--- src/rtl/qsys_serial_arbiter.sv ---
// Two-requester Avalon-MM arbiter in front of one slow serial device.
// Ports: avs_s0_*/avs_s1_* requester slaves, avm_m0_* downstream master,
//   timeout_err sticky abandon flag, grant_id owner of current/last transfer.
module qsys_serial_arbiter #(
    parameter logic [15:0] TIMEOUT = 16'd1024
) (
    input  logic        csi_MCLK_clk,
    input  logic        rsi_MRST_reset,
    input  logic [7:0]  avs_s0_address,
    input  logic [31:0] avs_s0_writedata,
    input  logic [3:0]  avs_s0_byteenable,
    input  logic        avs_s0_write,
    input  logic        avs_s0_read,
    output logic [31:0] avs_s0_readdata,
    output logic        avs_s0_waitrequest,
    input  logic [7:0]  avs_s1_address,
    input  logic [31:0] avs_s1_writedata,
    input  logic [3:0]  avs_s1_byteenable,
    input  logic        avs_s1_write,
    input  logic        avs_s1_read,
    output logic [31:0] avs_s1_readdata,
    output logic        avs_s1_waitrequest,
    output logic [7:0]  avm_m0_address,
    output logic [31:0] avm_m0_writedata,
    output logic [3:0]  avm_m0_byteenable,
    output logic        avm_m0_write,
    output logic        avm_m0_read,
    input  logic [31:0] avm_m0_readdata,
    input  logic        avm_m0_waitrequest,
    output logic        timeout_err,
    output logic        grant_id
);

    typedef enum logic [1:0] {
        S_IDLE = 2'd0,
        S_BUSY = 2'd1,
        S_DONE = 2'd2
    } state_t;

    state_t      r_state;
    state_t      w_state_nxt;

    logic [7:0]  r_m_addr;
    logic [31:0] r_m_wdata;
    logic [3:0]  r_m_be;
    logic        r_m_wr;
    logic        r_m_rd;
    logic [31:0] r_s0_rdata;
    logic [31:0] r_s1_rdata;
    logic        r_s0_wait;
    logic        r_s1_wait;
    logic        r_terr;
    logic        r_gid;
    logic [15:0] r_tcnt;
    logic        r_rr;

    logic [7:0]  w_m_addr_nxt;
    logic [31:0] w_m_wdata_nxt;
    logic [3:0]  w_m_be_nxt;
    logic        w_m_wr_nxt;
    logic        w_m_rd_nxt;
    logic [31:0] w_s0_rdata_nxt;
    logic [31:0] w_s1_rdata_nxt;
    logic        w_s0_wait_nxt;
    logic        w_s1_wait_nxt;
    logic        w_terr_nxt;
    logic        w_gid_nxt;
    logic [15:0] w_tcnt_nxt;
    logic        w_rr_nxt;
    logic [31:0] w_resp;

    logic        w_req0;
    logic        w_req1;
    logic        w_tie;
    logic        w_gnt_vld;
    logic        w_sel;
    logic        w_sel_wr;
    logic        w_sel_rd;
    logic [7:0]  w_sel_addr;
    logic [31:0] w_sel_wdata;
    logic [3:0]  w_sel_be;
    logic        w_ack;
    logic        w_tmo;

    assign w_req0    = avs_s0_write | avs_s0_read;
    assign w_req1    = avs_s1_write | avs_s1_read;
    assign w_tie     = w_req0 & w_req1;
    assign w_gnt_vld = w_req0 | w_req1;

    // r_rr names the requester that wins the next tie.
    always_comb begin
        w_sel = 1'b0;
        unique case (1'b1)
            w_tie:             w_sel = r_rr;
            w_req1 & ~w_req0:  w_sel = 1'b1;
            default:           w_sel = 1'b0;
        endcase
    end

    assign w_sel_wr    = w_sel ? avs_s1_write : avs_s0_write;
    // A simultaneous write+read is carried out as a write only.
    assign w_sel_rd    = w_sel ? (avs_s1_read & ~avs_s1_write)
                               : (avs_s0_read & ~avs_s0_write);
    assign w_sel_addr  = w_sel ? avs_s1_address : avs_s0_address;
    assign w_sel_wdata = w_sel ? avs_s1_writedata : avs_s0_writedata;
    assign w_sel_be    = w_sel ? avs_s1_byteenable : avs_s0_byteenable;

    assign w_ack = (r_state == S_BUSY) & ~avm_m0_waitrequest;
    assign w_tmo = (r_state == S_BUSY) & avm_m0_waitrequest &
                   (r_tcnt == TIMEOUT - 16'd1);

    // State and output registers
    always_ff @(posedge csi_MCLK_clk) begin
        if (rsi_MRST_reset) begin
            r_state    <= S_IDLE;
            r_m_addr   <= 8'h0;
            r_m_wdata  <= 32'h0;
            r_m_be     <= 4'h0;
            r_m_wr     <= 1'b0;
            r_m_rd     <= 1'b0;
            r_s0_rdata <= 32'h0;
            r_s1_rdata <= 32'h0;
            r_s0_wait  <= 1'b1;
            r_s1_wait  <= 1'b1;
            r_terr     <= 1'b0;
            r_gid      <= 1'b0;
            r_tcnt     <= 16'h0;
            r_rr       <= 1'b0;
        end else begin
            r_state    <= w_state_nxt;
            r_m_addr   <= w_m_addr_nxt;
            r_m_wdata  <= w_m_wdata_nxt;
            r_m_be     <= w_m_be_nxt;
            r_m_wr     <= w_m_wr_nxt;
            r_m_rd     <= w_m_rd_nxt;
            r_s0_rdata <= w_s0_rdata_nxt;
            r_s1_rdata <= w_s1_rdata_nxt;
            r_s0_wait  <= w_s0_wait_nxt;
            r_s1_wait  <= w_s1_wait_nxt;
            r_terr     <= w_terr_nxt;
            r_gid      <= w_gid_nxt;
            r_tcnt     <= w_tcnt_nxt;
            r_rr       <= w_rr_nxt;
        end
    end

    // Next-state logic
    always_comb begin
        w_state_nxt = r_state;
        unique case (r_state)
            S_IDLE: if (w_gnt_vld) w_state_nxt = S_BUSY;
            S_BUSY: if (w_ack || w_tmo) w_state_nxt = S_DONE;
            S_DONE: w_state_nxt = S_IDLE;
            default: w_state_nxt = S_IDLE;
        endcase
    end

    // Output logic: next values of every registered output
    always_comb begin
        w_m_addr_nxt   = r_m_addr;
        w_m_wdata_nxt  = r_m_wdata;
        w_m_be_nxt     = r_m_be;
        w_m_wr_nxt     = r_m_wr;
        w_m_rd_nxt     = r_m_rd;
        w_s0_rdata_nxt = r_s0_rdata;
        w_s1_rdata_nxt = r_s1_rdata;
        w_s0_wait_nxt  = 1'b1;
        w_s1_wait_nxt  = 1'b1;
        w_terr_nxt     = r_terr;
        w_gid_nxt      = r_gid;
        w_tcnt_nxt     = r_tcnt;
        w_rr_nxt       = r_rr;
        w_resp         = 32'h0;
        unique case (r_state)
            S_IDLE: begin
                if (w_gnt_vld) begin
                    w_m_addr_nxt  = w_sel_addr;
                    w_m_wdata_nxt = w_sel_wdata;
                    w_m_be_nxt    = w_sel_be;
                    w_m_wr_nxt    = w_sel_wr;
                    w_m_rd_nxt    = w_sel_rd;
                    w_gid_nxt     = w_sel;
                    w_tcnt_nxt    = 16'h0;
                    // Only a contested grant moves the tie pointer.
                    if (w_tie) w_rr_nxt = ~w_sel;
                end
            end
            S_BUSY: begin
                w_tcnt_nxt = r_tcnt + 16'd1;
                if (w_ack || w_tmo) begin
                    w_m_wr_nxt = 1'b0;
                    w_m_rd_nxt = 1'b0;
                    if (w_ack) begin
                        w_resp = r_m_rd ? avm_m0_readdata : 32'h0;
                    end else begin
                        w_resp     = 32'hDEAD_0000;
                        w_terr_nxt = 1'b1;
                    end
                    if (r_gid) begin
                        w_s1_wait_nxt  = 1'b0;
                        w_s1_rdata_nxt = w_resp;
                    end else begin
                        w_s0_wait_nxt  = 1'b0;
                        w_s0_rdata_nxt = w_resp;
                    end
                end
            end
            S_DONE: begin
            end
            default: begin
            end
        endcase
    end

    assign avm_m0_address     = r_m_addr;
    assign avm_m0_writedata   = r_m_wdata;
    assign avm_m0_byteenable  = r_m_be;
    assign avm_m0_write       = r_m_wr;
    assign avm_m0_read        = r_m_rd;
    assign avs_s0_readdata    = r_s0_rdata;
    assign avs_s1_readdata    = r_s1_rdata;
    assign avs_s0_waitrequest = r_s0_wait;
    assign avs_s1_waitrequest = r_s1_wait;
    assign timeout_err        = r_terr;
    assign grant_id           = r_gid;

endmodule

--- config.mk ---
export PLATFORM = ihp-sg13g2
export DESIGN_NAME = qsys_serial_arbiter
export DESIGN_NICKNAME = d
export VERILOG_FILES = /design/src/rtl/qsys_serial_arbiter.sv
export SDC_FILE = /design/constraint.sdc
export NUM_CORES = 1
export LEC_CHECK = 0
export ABC_AREA = 1
export BUFFER_PORTS_ARGS = -buffer_cell sg13g2_buf_2
export CAP_MARGIN = 25
export CORE_UTILIZATION = 52
export DETAILED_ROUTE_END_ITERATION = 7
export GPL_TIMING_DRIVEN = 0
export PLACE_DENSITY = 0.82
export SYNTH_ARGS = -nofsm -noshare
export SYNTH_HDL_FRONTEND = slang
export SYNTH_SLANG_ARGS = --single-unit
--- constraint.sdc ---
create_clock -name csi_MCLK_clk -period 1.52 [get_ports csi_MCLK_clk]
set_input_delay 0 -clock csi_MCLK_clk [delete_from_list [all_inputs] [get_ports csi_MCLK_clk]]
set_output_delay 0 -clock csi_MCLK_clk [all_outputs]
set_load 0.005 [all_outputs]
==> flow_summary.toml, run 1 <==
[outcome]
violations = "fanout limit, setup timing"
status = "finished with violations"

[logic_synthesis]
synth_compound_area_frac = 0.1689
ys.warnings.count = 1
yosys-top-cells-area = "dfrbpq_1 (54%), o21ai_1 (8.8%), a21oi_1 (6.5%), nor3_2 (5.9%), nand2_1 (4.1%)"
synth_xor_area_frac = 0
synth_comb_area_leader = "simple AND/OR/NAND/NOR gates"
ys_seq_area_frac = 0.5430
synth_top_cell_by_area = "dfrbpq_1"
synthFlopType = "dfrbpq_1"
muxShareOfSynthArea = 0
yosys-top-cells-count = "dfrbpq_1 (133), o21ai_1 (116), a21oi_1 (86)"
synth_most_common_cell = "dfrbpq_1"
ys_ff_latch = 133
ys_types = 29
yosysTopAreaCellShare = 0.5430
syn_area_per_cell_um2 = 16.92
syn_inst = 709
syn_area_mm2 = 0.01200
yosys.area_share.simple = 0.2064

[sta]
hold_ws_ps = 75.29
setup_viol = 83
period_share = 1.174
setup_ws_ps = -264.0
fmax_mhz = 560.5
drv_fanout = 1
slew_headroom = 0.8757
skew_ps = 13.62
rsz0062_at_grt = "true"
fin_crit_ps = 1784
slew_violations = 0
tightest_slew_ps = 311.6
hold_violations = 0

[placed_design]
dp_cells = 1130
port_buffers = 240
place_congestion = 0.6129
dp_slack_ps = -395.4
dp_hpwl_mm = 23.98
place_area_mm2 = 0.01549

[grt]
antenna_found_initial = 0
grt_pass1_vias = 7860
grt_util_all_layers = 0.1639
grt_remaining_overflow = 0
grt_max_degree = 17
grt_pass1_wl_mm = 62.68

[clocking]
clockBufferDepth = 3
cts_made_buffers = 49
clkTransAtPathRegs_ps = 30
cts.sinks = 133
cts_tree = "done"
clk_latency_ps = 370
cts_root_buf = "buf_8"
htreeDepth = 5

[detailed_routing]
drt_iter0_markers = 866
antenna_left = 0
finalWirelength_mm = 49.44
wl_metal4_mm = 7.599
avgViaCountPerCell = 6.390
wl_metal2_mm = 23.63
drc = 0
firstDrtPassIters = 5
vias = 8678
routedWlPerCell_um = 36.41
dr_wl_metal3_mm = 18.12

[run]
maxCapViolCount = 0

[cells_and_area]
layout-drive-gt1-share = 0.3733
area_growth_pct = 69.58
stdcell_count = 1358
n_antenna_cell = 0
nFillCells = 475
finish.utilization = 0.9128
fin_area_mm2 = 0.02035
layout.area.seq_mm2 = 0.006519
layout.nets = 1482
multi_input_area_mm2 = 0.004757

[setup_path]
crit_top_cell = "nand2_2"
critPathKind = "reg -> reg"
crit_family = "simple AND/OR/NAND/NOR gates"
crit_chain = "nand2_2 -> nor3_2 -> nand3_1 -> nor3_2 -> nand2_2 -> nor2_2 -> nand2_2 -> nand2_2 -> buf_1 -> nor2_1 -> inv_1 -> nand2_1 -> nand2_1 -> nor2b_1"
crit_path_top_delay_cell = "dfrbpq_2"
critical_path_buf_inv_count = 2
slowest_delay_ps = 190
cp-end-kind = "flip-flop"
cp_max_fo = 3
cp_data_required_time_ps = 1750
start_kind = "flip-flop"
arrival_ps = 2020

[floorplan]
fp.dieArea_mm2 = 0.03493
die_w_um = 186.9
die_height_um = 186.9
n_tap_cell = 0
row_count = 39
ios = 241
core_area_mm2 = 0.02229
initial_core_util = 0.5383

[power]
p_leak_uw = 0.3830
ir_drop_mv = 31.09
power.density_mw_per_mm2 = 562.3

[min_path]
hold_class = "in -> reg"
-- timing repair --
item,4_1_cts,5_1_grt
endpoints found under the setup margin,116,116
pin swaps,30,37
hold endpoints to repair,111,0
setup buffers,37,16
resized for setup,87,77
hold buffers,126,0
-- worst register-to-register path: cells and delay by family (launching register included) --
kind	cells	stage delay, ps
simple gates	12	1300
buf+inv	2	180
flops	1	190
-- cells in the final DEF (no fill, tap or decap), types with 48 or more instances in the layout --
cell	n
tiehi	133
nand2_1	63
o21ai_1	116
nor2_1	53
buf_8	52
dlygate4sd3_1	126
dfrbpq_1	131
inv_1	51
a21oi_1	48
nor2_2	48
buf_2	263
buf_1	84
-- metal layers --
| metal | vias to the layer above | GRT usage | part of all wire |
|---|---|---|---|
| Metal5 | - | 0 | 0.0019 |
| Metal4 | 26 | 0.03401 | 0.15 |
| Metal3 | 826 | 0.2149 | 0.37 |
| Metal2 | 4167 | 0.4339 | 0.48 |
| Metal1 | 3659 | - | - |
-- sequential cells by signal, indices dropped and copies added, names as in the netlist --
name                flops
avm_m0_writedata       32
avs_s0_readdata        32
avs_s1_readdata        32
r_tcnt                 16
avm_m0_address          8
avm_m0_byteenable       4
r_state                 2
avm_m0_read             1
avm_m0_write            1
avs_s0_waitrequest      1
avs_s1_waitrequest      1
grant_id                1
r_rr                    1
timeout_err             1
-- final timing paths --
kind / start / end / cells after the start / slack, ps
worst min-delay path: avs_s1_write / avm_m0_write$_SDFFE_PP0P_ / 6 / 80
worst max-delay path: r_tcnt[1]$_SDFFE_PP0P_ / avm_m0_read$_SDFFE_PP0P_ / 14 / -260
worst max register to register: r_tcnt[1]$_SDFFE_PP0P_ / avm_m0_read$_SDFFE_PP0P_ / 14 / -260
worst min register to register: avm_m0_writedata[27]$_SDFFE_PP0P_ / avm_m0_writedata[27]$_SDFFE_PP0P_ / 2 / 290
-- through the flow --
step / setup TNS (ps) / total power, uW
finish: -12260 / 11440
global route: -17830 / 11690
CTS: -10.74 / 11000
detailed placement: -28470 / 6312
global placement: -5865 / 6232
floorplan: 0 / 5764
-- area by class of cell --
| cell class | instances | area share |
|---|---|---|
| inverter | 53 | 0.01587 |
| clock inverter | 5 | 0.001338 |
| buffer | 53 | 0.03763 |
| tie | 133 | 0.04744 |
| clock buffer | 49 | 0.07393 |
| sequential | 133 | 0.3204 |
| timing repair buffer | 463 | 0.2696 |
| multi-input combinational | 469 | 0.2338 |
-- power by group --
part,internal (uW),switching (uW)
registers,5100,139
clock network,3130,1440
logic,770,869
total,9000,2440
-- cell families after synthesis --
group,after synthesis
flops,133
buf+inv,106
simple gates,252
compound gates,217
other cells,1
(Power assumes the default switching activity.)
==> inputs of run 2 (changes only) <==
- BUFFER_PORTS_ARGS: -buffer_cell sg13g2_buf_2 -> -buffer_cell sg13g2_buf_4
==> flow_summary.toml, run 2 (synthesized netlist as in run 1, its figures left out) <==
[outcome]
status = "finished with violations"
violations = "fanout limit, setup timing"

[floorplan]
ios = 241
fp.dieArea_mm2 = 0.03493
die_height_um = 186.9
row_count = 39
core_area_mm2 = 0.02229
n_tap_cell = 0
die_w_um = 186.9
initial_core_util = 0.5383

[setup_path]
ff2ff_path_depth = 12
cp-end-kind = "flip-flop"
start_kind = "flip-flop"
cp_data_required_time_ps = 1750
r2r_end = "r_tcnt[15]$_SDFFE_PP0P_"
r2r-start = "r_tcnt[1]$_SDFFE_PP0P_"
critPathKind = "reg -> reg"
arrival_ps = 2090
rrSetupSlack_ps = -330
cp_max_fo = 4

[grt]
grt_max_degree = 17
antenna_found_initial = 0
grt_pass1_vias = 8186
grt_util_all_layers = 0.1752
grt_remaining_overflow = 0
grt_pass1_wl_mm = 66.94

[run]
maxCapViolCount = 0

[detailed_routing]
drt_iter0_markers = 1190
wl_metal2_mm = 25.83
finalWirelength_mm = 57.59
wl_metal4_mm = 10.90
firstDrtPassIters = 5
antenna_left = 0
drc = 0
routedWlPerCell_um = 42.66
dr_wl_metal3_mm = 20.58
avgViaCountPerCell = 6.999
vias = 9448

[clocking]
htreeDepth = 5
cts_root_buf = "buf_8"
clkTransAtPathRegs_ps = 30
clockBufferDepth = 3
cts_tree = "done"
clk_latency_ps = 380
cts.sinks = 133
cts_made_buffers = 49

[placed_design]
dp_slack_ps = -412.0
dp_hpwl_mm = 24.50
port_buffers = 240
place_congestion = 0.6100

[min_path]
hold_start = "avm_m0_waitrequest"
whs_path_depth = 5
hold_path_end = "r_state[1]$_SDFFE_PP0P_"
hold_class = "in -> reg"

[cells_and_area]
layout-drive-gt1-share = 0.3933
n_antenna_cell = 0
layout_common_cells = "buf_4 (246), tiehi (133), dfrbpq_1 (130)"
nFillCells = 167
area_growth_pct = 82.19
final_common_cell = "buf_4"
finish.utilization = 0.9807
layout.nets = 1474

[sta]
fin_crit_ps = 1854
tightest_slew_ps = 316.0
setup_viol = 112
skew_ps = 18.57
rsz0062_at_grt = "true"
fmax_mhz = 539.4
slew_violations = 0
drv_fanout = 1
slew_headroom = 0.8740
setup_ws_ps = -333.8
hold_violations = 0
hold_ws_ps = 150.6
period_share = 1.220

[power]
power.density_mw_per_mm2 = 542.6
p_leak_uw = 0.3762
ir_drop_mv = 22.09
run 2: timing repair:
action | 4_1_cts | 5_1_grt
gates resized for setup | 74 | 117
gates cloned | 0 | 0
setup buffers | 26 | 26
hold endpoints to repair | 110 | 0
hold buffers | 126 | 0
setup endpoints to repair | 116 | 128
pin swaps | 8 | 54
run 2: final cells by class:
cell class,instances,area (um^2),share of cell area
tie,133,965.3,0.04416
timing repair buffer,455,6828,0.3123
clock buffer,49,1504,0.06881
buffer,53,818.3,0.03743
inverter,53,324.8,0.01486
clock inverter,5,27.22,0.001245
multi-input combinational,469,4872,0.2229
sequential,133,6521,0.2983
run 2: how the worst max path moves through the flow:
| stage | startpoint | to | slack (ps) | cells past startpoint |
|---|---|---|---|---|
| final | r_tcnt[1]$_SDFFE_PP0P_ | r_tcnt[15]$_SDFFE_PP0P_ | -330 | 12 |
| after global routing | r_tcnt[1]$_SDFFE_PP0P_ | r_tcnt[15]$_SDFFE_PP0P_ | -390 | 12 |
| after CTS | r_tcnt[0]$_SDFFE_PP0P_ | avs_s0_readdata[7]$_SDFFE_PP0P_ | 2 | 15 |
| after detailed placement | r_tcnt[0]$_SDFFE_PP0P_ | avs_s1_readdata[14]$_SDFFE_PP0P_ | -410 | 15 |
| after global placement | r_tcnt[0]$_SDFFE_PP0P_ | avs_s1_readdata[7]$_SDFFE_PP0P_ | -110 | 13 |
| after floorplan | r_tcnt[0]$_SDFFE_PP0P_ | avs_s0_readdata[0]$_SDFFE_PP0P_ | 130 | 14 |
run 2: report_power, final:
part,total [uW],switching (uW),internal [uW]
combinational,1980,998,982
clock,4620,1490,3130
sequential,5260,161,5100
run 2: per-stage QoR:
step / instances / cell area [um^2] / TNS (ps) / total power, uW
6_report: 1350 / 21860 / -15570 / 11860
5_1_grt: 1350 / 21860 / -18360 / 12070
4_1_cts: 1336 / 20870 / 0 / 11170
3_5_place_dp: 1130 / 16800 / -30050 / 6503
3_3_place_gp: 1081 / 16440 / -7055 / 6431
2_1_floorplan: 841 / 12960 / 0 / 5764
run 2: worst max-delay path, stage by stage, from the launching register on:
cell,delay [ps]
dfrbpq_2,200
nand2_2,70
nor3_2,130
nand3_1,170
nor3_2,170
buf_2,150
nand3_1,170
nor3_2,170
nand2_2,130
nor2b_2,120
nand2_2,80
nand2_1,40
nor2b_1,110
run 2: metal layers:
metal,vias up,part of all wire,track usage
Metal5,-,0.0049,0
Metal4,51,0.19,0.03452
Metal3,1153,0.36,0.2368
Metal2,4614,0.45,0.4568
Metal1,3630,-,-
==> inputs of run 3 (changes only) <==
- CORE_MARGIN: unset -> 24
- CTS_CLUSTER_SIZE: unset -> 8
- SKIP_CTS_REPAIR_TIMING: unset -> 1
==> flow_summary.toml, run 3 (synthesized netlist as in run 1, its figures left out) <==
[grt]
grt_pass1_wl_mm = 48.97
grt_max_degree = 17
grt_remaining_overflow = 0
grt_util_all_layers = 0.1101
grt_pass1_vias = 6715
antenna_found_initial = 0

[detailed_routing]
firstDrtPassIters = 5
finalWirelength_mm = 55.33
antenna_left = 0
drc = 0
vias = 8992
routedWlPerCell_um = 41.10
avgViaCountPerCell = 6.681
drt_iter0_markers = 1050

[setup_path]
ff2ff_path_depth = 12
start_kind = "flip-flop"
r2r-start = "r_tcnt[0]$_SDFFE_PP0P_"
arrival_ps = 2110
cp_max_fo = 4
cp_data_required_time_ps = 1750
critPathKind = "reg -> reg"
cp-end-kind = "flip-flop"
r2r_end = "r_tcnt[15]$_SDFFE_PP0P_"
rrSetupSlack_ps = -360

[outcome]
status = "finished with violations"
violations = "fanout limit, setup timing"

[clocking]
clockBufferDepth = 3
cts.sinks = 133
htreeDepth = 5
cts_tree = "done"
cts_made_buffers = 49
cts_root_buf = "buf_8"
clkTransAtPathRegs_ps = 20
clk_latency_ps = 380

[sta]
hold_violations = 0
slew_headroom = 0.8778
skew_ps = 13.90
drv_fanout = 1
hold_ws_ps = 46.92
slew_violations = 0
period_share = 1.238
fin_crit_ps = 1881
tightest_slew_ps = 306.5
setup_viol = 124
rsz0062_at_grt = "true"
setup_ws_ps = -361.5
fmax_mhz = 531.5

[min_path]
hold_path_end = "avm_m0_read$_SDFFE_PP0P_"
whs_path_depth = 6
hold_start = "avs_s0_write"
hold_class = "in -> reg"

[power]
switching_power_uw = 2601
power.density_mw_per_mm2 = 540.8
internal_power_uw = 9209
clockPowerShare = 0.393
combPwrFrac = 0.163
ir_drop_mv = 7.981
switching_share = 0.2203
p_leak_uw = 0.3761
seqPwrFrac = 0.444
power.total_uw = 11810

[floorplan]
row_count = 39
n_tap_cell = 0
fp.dieArea_mm2 = 0.03996
ios = 241
initial_core_util = 0.5366
die_height_um = 199.9
core_area_mm2 = 0.02236
die_w_um = 199.9

[cells_and_area]
fin_area_mm2 = 0.02184
stdcell_count = 1346
area_growth_pct = 82.02
layout.nets = 1470
final_common_cell = "buf_4"
nFillCells = 201
n_antenna_cell = 0
layout-drive-gt1-share = 0.3834
layout_common_cells = "buf_4 (245), tiehi (133), dfrbpq_1 (131)"

[placed_design]
place_congestion = 0.6300
port_buffers = 240
place_area_mm2 = 0.01680
dp_cells = 1130
dp_hpwl_mm = 26.97

[run]
maxCapViolCount = 0
-- run 3: power by group through the flow --
stage | clock, uW | sequential (uW) | combinational, uW
finish | 4640 | 5240 | 1930
global route | 4760 | 5250 | 2020
CTS | 4420 | 5210 | 1290
detailed placement | 0 | 5240 | 1280
global placement | 0 | 5230 | 1210
floorplan | 0 | 5220 | 545
-- run 3: per-stage QoR --
| stage | utilization | TNS, ps | setup WS [ps] |
|---|---|---|---|
| after floorplan | - | 0 | 128.8 |
| after global placement | 0.7352 | -6682 | -109.4 |
| after detailed placement | 0.7511 | -32030 | -436.3 |
| after CTS | 0.8196 | -35630 | -455.1 |
| after global routing | 0.9767 | -32980 | -435.7 |
| final | 0.9767 | -24890 | -361.5 |
-- run 3: how the worst max path moves through the flow --
stage                                 startpoint                          endpoint  slack (ps)  depth (start not counted)
after global placement    r_tcnt[0]$_SDFFE_PP0P_  avs_s1_readdata[10]$_SDFFE_PP0P_        -110                         14
after CTS                 r_tcnt[0]$_SDFFE_PP0P_  avs_s0_readdata[24]$_SDFFE_PP0P_        -460                         15
after floorplan           r_tcnt[0]$_SDFFE_PP0P_   avs_s0_readdata[0]$_SDFFE_PP0P_         130                         14
after detailed placement  r_tcnt[0]$_SDFFE_PP0P_   avs_s1_readdata[4]$_SDFFE_PP0P_        -440                         15
final                     r_tcnt[0]$_SDFFE_PP0P_           r_tcnt[15]$_SDFFE_PP0P_        -360                         12
after global routing      r_tcnt[0]$_SDFFE_PP0P_           r_tcnt[15]$_SDFFE_PP0P_        -440                         12
-- run 3: layout make-up --
class                      count  area, um^2  share of cell area
buffer                        53       870.9             0.03988
clock buffer                  49        1504             0.06887
clock inverter                 5       27.22            0.001246
inverter                      53       326.6             0.01495
multi-input combinational    469        4843              0.2217
sequential                   133        6519              0.2985
tie                          133       965.3             0.04420
timing repair buffer         451        6784              0.3106
-- run 3: metal layers --
metal,vias to the layer above,wire (um),track usage
Metal2,4378,26360,0.2669
Metal4,26,8577,0
Metal5,-,119,0
Metal3,972,20260,0.1822
Metal1,3616,-,-
-- run 3: critical path, cell delays in order (launching register included) --
cell and delay [ps]:
dfrbpq_2 200, nand2_2 100, nor3_2 120, nand3_1 140
nor3_2 210, buf_2 140, nand3_1 150, nor3_2 190
nand2_2 130, nor2b_2 120, nand2_2 90, nand2_2 40
nor2b_1 110
